===== src/rtl/ctrl_decode_pipe.sv =====
// ctrl_decode_pipe: pipelined main decoder with valid/ready intake.
// The decoded control bundle and its tag move through DEPTH stage registers
// under hazard-unit stall/flush control. An accepted illegal opcode raises a
// trap that blocks intake until acknowledged. Illegal accepts are counted with
// saturation. All outputs come straight from the last stage register.
module ctrl_decode_pipe #(
    parameter int OP_WIDTH      = 7,
    parameter int IMM_SRC_WIDTH = 3,
    parameter int ALU_OP_WIDTH  = 3,
    parameter int TAG_WIDTH     = 32,
    parameter int DEPTH         = 2,
    parameter int CNT_WIDTH     = 8
) (
    input  logic                     clk,
    input  logic                     rst_n,
    input  logic                     in_valid,
    output logic                     in_ready,
    input  logic [OP_WIDTH-1:0]      op,
    input  logic [TAG_WIDTH-1:0]     in_tag,
    input  logic                     stall,
    input  logic                     flush,
    input  logic                     trap_ack,
    output logic                     out_valid,
    output logic [TAG_WIDTH-1:0]     out_tag,
    output logic                     RegWrite,
    output logic                     ALUSrc,
    output logic                     MemWrite,
    output logic                     Branch,
    output logic                     Jump,
    output logic [IMM_SRC_WIDTH-1:0] ImmSrc,
    output logic [ALU_OP_WIDTH-1:0]  ALUOp,
    output logic [1:0]               ResultSrc,
    output logic                     out_illegal,
    output logic                     trap,
    output logic [CNT_WIDTH-1:0]     illegal_count
);

    typedef enum logic {
        ST_RUN  = 1'b0,
        ST_TRAP = 1'b1
    } state_e;

    typedef struct packed {
        logic                     valid;
        logic                     illegal;
        logic [TAG_WIDTH-1:0]     tag;
        logic                     reg_write;
        logic [IMM_SRC_WIDTH-1:0] imm_src;
        logic                     alu_src;
        logic                     mem_write;
        logic [1:0]               result_src;
        logic                     branch;
        logic [ALU_OP_WIDTH-1:0]  alu_op;
        logic                     jump;
    } entry_t;

    localparam entry_t BUBBLE = entry_t'({$bits(entry_t){1'b0}});
    localparam logic [CNT_WIDTH-1:0] CNT_MAX = {CNT_WIDTH{1'b1}};

    // Decode one opcode into a valid pipeline entry; unknown opcodes (including
    // any with bits set above bit 6) yield all-zero controls and illegal=1.
    function automatic entry_t decode_entry(input logic [OP_WIDTH-1:0]  opcode,
                                            input logic [TAG_WIDTH-1:0] tag);
        entry_t e;
        e       = BUBBLE;
        e.valid = 1'b1;
        e.tag   = tag;
        if ((opcode >> 3'd7) != {OP_WIDTH{1'b0}}) begin
            e.illegal = 1'b1;
        end else begin
            case (opcode[6:0])
                7'b0000011: begin // load
                    e.reg_write  = 1'b1;
                    e.alu_src    = 1'b1;
                    e.result_src = 2'b01;
                end
                7'b0100011: begin // store
                    e.imm_src   = IMM_SRC_WIDTH'(3'b001);
                    e.alu_src   = 1'b1;
                    e.mem_write = 1'b1;
                end
                7'b0110011: begin // R-type
                    e.reg_write = 1'b1;
                    e.alu_op    = ALU_OP_WIDTH'(3'b010);
                end
                7'b0010011: begin // I-type ALU
                    e.reg_write = 1'b1;
                    e.alu_src   = 1'b1;
                    e.alu_op    = ALU_OP_WIDTH'(3'b010);
                end
                7'b1100011: begin // branch
                    e.imm_src = IMM_SRC_WIDTH'(3'b010);
                    e.branch  = 1'b1;
                    e.alu_op  = ALU_OP_WIDTH'(3'b001);
                end
                7'b0010111: begin // auipc
                    e.reg_write  = 1'b1;
                    e.imm_src    = IMM_SRC_WIDTH'(3'b011);
                    e.alu_src    = 1'b1;
                    e.result_src = 2'b11;
                    e.alu_op     = ALU_OP_WIDTH'(3'b100);
                end
                7'b0110111: begin // lui
                    e.reg_write = 1'b1;
                    e.imm_src   = IMM_SRC_WIDTH'(3'b011);
                    e.alu_src   = 1'b1;
                    e.alu_op    = ALU_OP_WIDTH'(3'b100);
                end
                7'b1100111: begin // jalr
                    e.reg_write  = 1'b1;
                    e.alu_src    = 1'b1;
                    e.result_src = 2'b10;
                    e.jump       = 1'b1;
                end
                7'b1101111: begin // jal
                    e.reg_write  = 1'b1;
                    e.imm_src    = IMM_SRC_WIDTH'(3'b100);
                    e.result_src = 2'b10;
                    e.jump       = 1'b1;
                end
                default: begin
                    e.illegal = 1'b1;
                end
            endcase
        end
        return e;
    endfunction

    state_e               state_q;
    logic                 trap_q;
    logic [CNT_WIDTH-1:0] count_q;
    logic [CNT_WIDTH-1:0] count_d;
    entry_t               stage_q [DEPTH];
    entry_t               stage_d [DEPTH];
    entry_t               dec_s;
    logic                 accept_s;
    logic                 ill_accept_s;

    assign in_ready     = (state_q == ST_RUN) && !stall && !flush;
    assign accept_s     = in_valid && in_ready;
    assign dec_s        = decode_entry(op, in_tag);
    assign ill_accept_s = accept_s && dec_s.illegal;

    // Next contents of every stage: flush empties, stall holds, else shift in.
    always_comb begin
        for (int k = 0; k < DEPTH; k++) begin
            stage_d[k] = stage_q[k];
        end
        if (flush) begin
            for (int k = 0; k < DEPTH; k++) begin
                stage_d[k] = BUBBLE;
            end
        end else if (!stall) begin
            stage_d[0] = accept_s ? dec_s : BUBBLE;
            for (int k = 1; k < DEPTH; k++) begin
                stage_d[k] = stage_q[k-1];
            end
        end else begin
            stage_d[0] = stage_q[0];
        end
    end

    // Stage registers; reset fills the pipe with bubbles.
    always_ff @(posedge clk or negedge rst_n) begin
        if (!rst_n) begin
            for (int k = 0; k < DEPTH; k++) begin
                stage_q[k] <= BUBBLE;
            end
        end else begin
            for (int k = 0; k < DEPTH; k++) begin
                stage_q[k] <= stage_d[k];
            end
        end
    end

    // Saturating increment of the illegal-accept count.
    always_comb begin
        count_d = count_q;
        if (ill_accept_s && (count_q != CNT_MAX)) begin
            count_d = count_q + CNT_WIDTH'(1);
        end else begin
            count_d = count_q;
        end
    end

    // RUN/TRAP state machine with registered trap flag and event counter.
    always_ff @(posedge clk or negedge rst_n) begin
        if (!rst_n) begin
            state_q <= ST_RUN;
            trap_q  <= 1'b0;
            count_q <= {CNT_WIDTH{1'b0}};
        end else begin
            count_q <= count_d;
            case (state_q)
                ST_RUN: begin
                    if (ill_accept_s) begin
                        state_q <= ST_TRAP;
                        trap_q  <= 1'b1;
                    end else begin
                        state_q <= ST_RUN;
                        trap_q  <= 1'b0;
                    end
                end
                ST_TRAP: begin
                    if (trap_ack) begin
                        state_q <= ST_RUN;
                        trap_q  <= 1'b0;
                    end else begin
                        state_q <= ST_TRAP;
                        trap_q  <= 1'b1;
                    end
                end
                default: begin
                    state_q <= ST_RUN;
                    trap_q  <= 1'b0;
                end
            endcase
        end
    end

    assign out_valid     = stage_q[DEPTH-1].valid;
    assign out_illegal   = stage_q[DEPTH-1].illegal;
    assign out_tag       = stage_q[DEPTH-1].tag;
    assign RegWrite      = stage_q[DEPTH-1].reg_write;
    assign ImmSrc        = stage_q[DEPTH-1].imm_src;
    assign ALUSrc        = stage_q[DEPTH-1].alu_src;
    assign MemWrite      = stage_q[DEPTH-1].mem_write;
    assign ResultSrc     = stage_q[DEPTH-1].result_src;
    assign Branch        = stage_q[DEPTH-1].branch;
    assign ALUOp         = stage_q[DEPTH-1].alu_op;
    assign Jump          = stage_q[DEPTH-1].jump;
    assign trap          = trap_q;
    assign illegal_count = count_q;

endmodule


===== config.mk =====
export PLATFORM = ihp-sg13g2
export DESIGN_NAME = ctrl_decode_pipe
export DESIGN_NICKNAME = d
export VERILOG_FILES = /design/src/rtl/ctrl_decode_pipe.sv
export SDC_FILE = /design/constraint.sdc
export NUM_CORES = 1
export LEC_CHECK = 0
export BUFFER_PORTS_ARGS = -buffer_cell sg13g2_buf_2
export CELL_PAD_IN_SITES_DETAIL_PLACEMENT = 0
export CELL_PAD_IN_SITES_GLOBAL_PLACEMENT = 2
export CORE_ASPECT_RATIO = 1.2
export CORE_MARGIN = 18
export CORE_UTILIZATION = 32
export DETAILED_ROUTE_END_ITERATION = 16
export PLACE_DENSITY_LB_ADDON = 0.12
export SLEW_MARGIN = 20
export SYNTH_ARGS = -nofsm -noshare
export SYNTH_HDL_FRONTEND = slang
export SYNTH_SLANG_ARGS = --single-unit

===== constraint.sdc =====
create_clock -name clk -period 1.1 [get_ports clk]
set_input_delay 0.165 -clock clk [delete_from_list [all_inputs] [get_ports clk]]
set_output_delay 0.165 -clock clk [all_outputs]
set_load 0.005 [all_outputs]

; ---- Yosys cells after proc, flatten, opt, wreduce, memory -nomap -nowiden
; Cells that the tools add are included.
[classes]
n_addsub = 1
multipliers = 0
div = 0
magnitude_cmp = 0
eq_ne = 11
shift = 0
n_mux = 16
bitwise = 1
n_reduce_logical = 13
[ops]
columns = operator, n
row1 = $mux W47, 3
row2 = $mux W94, 1
row3 = $eq A7 B6 Y1 const B, 3
row4 = $eq A7 B7 Y1 const B, 3
row5 = $eq A7 B5 Y1 const B, 2
row6 = $pmux W3 S4, 1
row7 = $pmux W3 S3, 1
row8 = $reduce_or A9 Y1, 1
row9 = $add A8 B1 Y8 const B, 1
row10 = $mux W1, 8
row11 = $ne A8 B8 Y1 const B, 1
row12 = $eq A7 B2 Y1 const B, 1
row13 = $reduce_or A7 Y1, 1
row14 = $pmux W2 S3, 1
row15 = $reduce_or A2 Y1, 3
row16 = $reduce_or A6 Y1, 1
row17 = $logic_and A1 B1 Y1, 5
row18 = $logic_not A1 Y1, 2
row19 = $ne A2 B1 Y1 const B, 1
row20 = $pmux W1 S2, 1
row21 = $not A1 Y1, 1
[totals]
regBits = 103
latch_bits = 0
ram_bits = 0
romBits = 0
inputBits = 45
elab_cells = 66
n_memories = 0

; ---- Logic depth before layout (Yosys ltp)
[logic_depth]
ltp_word = 7
ltp_mapped = 6
depth_no_buf = 5

; ---- Worst setup path after synthesis
; Ideal clock, no wire load.
[synth_path]
path_type = input port to flip-flop
start = input op[3]
end = register count_q[6], in the netlist illegal_count[6]
t_arrival_ns = 0.974
required_ns = 0.978
slack_ns = 0.004
path_stages = 5
path_cell_list = nand3b_1 -> nor4_2 -> nor3_2 -> nand4_1 -> mux2_1
[synth_via]
elab_chain_cells = 5
[synth_rtl]
columns = item, line
row1 = start: declaration, 18  ; input logic [OP_WIDTH-1:0] op,
row2 = "$eq A7 B7 Y1, or another cell as far along", 71  ; case (opcode[6:0])
row3 = $reduce_or A9 Y1 (no line) (*), --
row4 = $mux W1 (*), 71
row5 = $logic_and A1 B1 Y1 (*), 142  ; assign ill_accept_s = accept_s && dec_s.illegal;
row6 = $logic_and A1 B1 Y1 (*), 179  ; if (ill_accept_s && (count_q != CNT_MAX)) begin
row7 = end signal: assignment, 191  ; count_q <= {CNT_WIDTH{1'b0}};
row8 = end signal: assignment, 193  ; count_q <= count_d;
row9 = end: declaration, 131  ; logic [CNT_WIDTH-1:0] count_q;
; Mark *: on every way between the ends. The rest lies on a longest branch, timed or not.
; A chain may end at the register's enable or synchronous reset.

; ---- Worst setup path in the final report
[layout_path]
start = register count_q[0], in the netlist illegal_count[0]
end = register count_q[6], in the netlist illegal_count[6]
[layout_via]
elab_chain_cells = 2
[layout_rtl]
columns = item
row1 = "parallel branches: the longest is 2 deep, another holds $add A8 B1 Y8"
; Several ways; the timed one is not identified.

==> impl_metrics.py <==
metrics = {
    "detailed_routing": {
        "vias": 3434,
        "via_per_inst": 5.61,
        "dr.pass1.iters": 4,
        "antenna_left": 0,
        "drt-initial-drc-count": 104,
        "totalWireLength_mm": 16.4,
        "wire_per_inst_um": 26.7,
        "drc": 0,
    },
    "power": {
        "p_switching_w": 0.00144,
        "clockPowerShare_pct": 36.4,
        "p_leak_nw": 946,
        "seq_power_share_pct": 57.3,
        "intPower_w": 0.00767,
        "switching_share_pct": 15.8,
        "powerDensity_nw_per_um2": 902,
        "pwr-share-comb_pct": 6.3,
        "ir_worst_vdd_mv": 9.05,
    },
    "min_path": {
        "hold_depth": 3,
        "hp-class": "input pin to flip-flop",
    },
    "global_route": {
        "gr-total-overflow": 0,
        "grtUsageTotal_pct": 5.93,
        "grt_max_degree": 17,
        "antenna_found_initial": 0,
        "grt_pass1_wl_mm": 24.8,
        "grt_pass1_vias": 3741,
    },
    "sta": {
        "setup_viol": 0,
        "timing_hold_violations_final": 0,
        "fin_skew_ps": 16.2,
        "drv_fanout": 1,
        "finalCritPeriodShare_pct": 91.9,
        "min_period_ps": 1010,
        "rsz0062_at_grt": "false",
        "final_max_slew_viol_count": 0,
        "tightest_slew_ps": 256,
        "maxSlewHeadroom_pct": 89.8,
        "max_freq_mhz": 990,
    },
    "place": {
        "dp_hpwl_mm": 12.4,
        "gp_congestion": 0.516,
        "dpl.cell_count": 577,
        "numPortBuffers": 101,
        "postPlaceCellArea_um2": 9220,
    },
    "job": {
        "cap_violations": 0,
    },
    "floorplanning": {
        "start_util_pct": 32.6,
        "die_y_um": 209,
        "io_pins": 102,
        "rows": 45,
        "die_w_um": 180,
        "nWellTaps": 0,
        "core_region_area_um2": 24400,
        "die_area_um2": 37500,
    },
    "final_layout": {
        "seqCellArea_um2": 4950,
        "drive_gt1_share_pct": 25.8,
        "fin_area_um2": 10100,
        "diodes": 0,
        "multi_input_area_um2": 2290,
        "area_delta_synth_final_pct": 27.2,
        "n_fill_cell": 1548,
        "stdcell_count": 612,
        "nNetsFinal": 648,
    },
    "setup_path": {
        "critPathCaptureType": "flip-flop",
        "cp-start-kind": "flip-flop",
        "required_ps": 1280,
        "crit_chain": "and2_2 -> and3_1 -> and2_1 -> nand4_1 -> buf_2 -> mux2_1",
        "reg2regPathDepth": 6,
        "slowest_stage": "dfrbpq_1",
        "r2r_slack_ps": 90,
        "cp.arrival_ps": 1190,
        "worstSetupPathType": "flip-flop to flip-flop",
        "crit_path_max_incr_delay_ps": 180,
        "critical_path.max_fanout": 3,
    },
    "synthesis": {
        "ys_ff_latch": 101,
        "syn-num-nets": 496,
        "syn-cell-area_um2": 7950,
        "yosysSeqAreaShare_pct": 62.3,
        "avgSynthCellArea_um2": 17.6,
        "synth_cell_type_count": 27,
        "synthCells": 451,
        "ys_warn_count": 1,
    },
    "clocking": {
        "clk_pin_slew_ps": 30,
        "clk_path_buf_depth": 2,
        "cts.sinks": 101,
        "cts_root_buf": "buf_8",
        "htreeDepth": 4,
        "clkLatencyLatePin_ps": 310,
        "cts_tree": "built",
        "cts_made_buffers": 17,
    },
    "status": {
        "violations": "fanout limit",
        "outcome": "complete, but fails checks",
    },
}
-- synth_stat cells --
| library cell | n | share of area (%) |
|---|---|---|
| nor4_1 | 3 | 0.41 |
| and4_1 | 1 | 0.18 |
| nor2_1 | 3 | 0.27 |
| a22oi_1 | 35 | 4.8 |
| nor2b_1 | 2 | 0.23 |
| nand3_1 | 6 | 0.69 |
| nor4_2 | 1 | 0.27 |
| a221oi_1 | 1 | 0.18 |
| nand3b_1 | 1 | 0.16 |
| dfrbpq_1 | 101 | 62 |
| nor3_1 | 3 | 0.34 |
| and2_1 | 5 | 0.57 |
| nand2b_1 | 46 | 5.3 |
| nor2b_2 | 1 | 0.16 |
| mux2_1 | 1 | 0.23 |
| nor3_2 | 2 | 0.41 |
| nand2_2 | 1 | 0.14 |
| and3_1 | 1 | 0.16 |
| buf_8 | 1 | 0.30 |
| nand4_1 | 2 | 0.27 |
| inv_1 | 41 | 2.8 |
| buf_1 | 64 | 5.8 |
| nand2_1 | 57 | 5.2 |
| o21ai_1 | 9 | 1.0 |
| a21oi_1 | 52 | 5.9 |
| xnor2_1 | 6 | 1.1 |
| a21o_1 | 5 | 0.80 |
-- cell type report --
type	count	area share, %
sequential	101	49.0
multi-input combinational	244	22.7
timing repair buffer	198	18.2
clock inverter	11	0.592
inverter	41	2.21
clock buffer	17	7.41
-- cells by family after synthesis --
group           Yosys count  synth area share [%]
buf+inv                 106                  8.95
compound gates          102                  12.7
simple gates            135                  14.7
flops                   101                  62.3
mux                       1                 0.228
xor+xnor                  6                  1.10
-- worst paths after layout --
kind                                  startpoint               end
worst max-delay path            illegal_count[0]  illegal_count[6]
worst min register to register       stage_q[49]       stage_q[49]
max in group asynchronous                  rst_n       out_tag[12]
min in group asynchronous                  rst_n       stage_q[58]
worst min-delay path                    trap_ack              trap
worst max register to register  illegal_count[0]  illegal_count[6]
-- flip-flops by register name (all words and copies together), names as in the netlist --
signal	count
illegal_count	8
RegWrite	1
ALUSrc	1
out_tag	32
trap	1
Jump	1
MemWrite	1
ImmSrc	3
out_illegal	1
ALUOp	3
ResultSrc	2
out_valid	1
stage_q	46
-- layout by cell type (no fill, tap or decap) --
master and n:
and4_1 1, inv_1 52, nor2b_1 2, nor3_1 3, and3_1 1, a21oi_1 52
xnor2_1 6, buf_2 119, buf_1 65, nor4_1 3, buf_8 10, dfrbpq_2 1
nor2_1 3, and2_2 2, nand2_2 1, dfrbpq_1 100, nand2b_1 46, nand2_1 57
nand3b_1 1, nor2b_2 1, nor3_2 2, mux2_1 1, nor4_2 1, o21ai_1 9
buf_16 16, nand4_1 2, a221oi_1 1, buf_4 5, and2_1 3, a21o_1 5
nand3_1 6, a22oi_1 35
-- per-layer routing --
| metal | vias to the layer above | global-route usage (%) | part of all wire (%) | wire length (µm) |
|---|---|---|---|---|
| Metal5 | - | 0 | 0 | 0 |
| Metal1 | 1849 | - | - | - |
| Metal3 | 8 | 9.84 | 46 | 7490 |
| Metal2 | 1577 | 14.3 | 54 | 8830 |
| Metal4 | 0 | 0 | 0.21 | 35 |
-- power by group through the flow --
stage                     sequential, W  combinational, W  clock, W
after global routing            0.00523          0.000640   0.00354
final                           0.00522          0.000577   0.00332
after global placement          0.00526          0.000546         0
after CTS                       0.00522          0.000550   0.00341
after floorplan                 0.00527          0.000203         0
after detailed placement        0.00527          0.000549         0
-- worst max-delay path: cells and delay by family, from the launching register on --
family                 cells  cell delay (ps)
buffers and inverters      1              120
and+or+nand+nor            4              470
muxes                      1              130
DFF                        1              180
-- through the flow --
stage	power [W]	worst slack (ps)	hold WS (ps)	setup TNS (ps)	utilization [%]
finish	0.00911	89.6	42.4	0	41.4
global route	0.00941	10.2	5.55	0	41.4
CTS	0.00918	15.5	21.4	0	41.1
detailed placement	0.00582	-47.9	278	-304	37.8
global placement	0.00581	-13.1	276	-29.8	37.8
floorplan	0.00547	4.02	260	0	-
-- what timing repair did --
item / CTS / global route
setup buffers: 0 / 8
setup endpoints to repair: 1 / 38
hold buffers: 0 / 0
resized for setup: 0 / 7
pin swaps: 1 / 7
No activity file was read; power rests on OpenSTA's default activity.
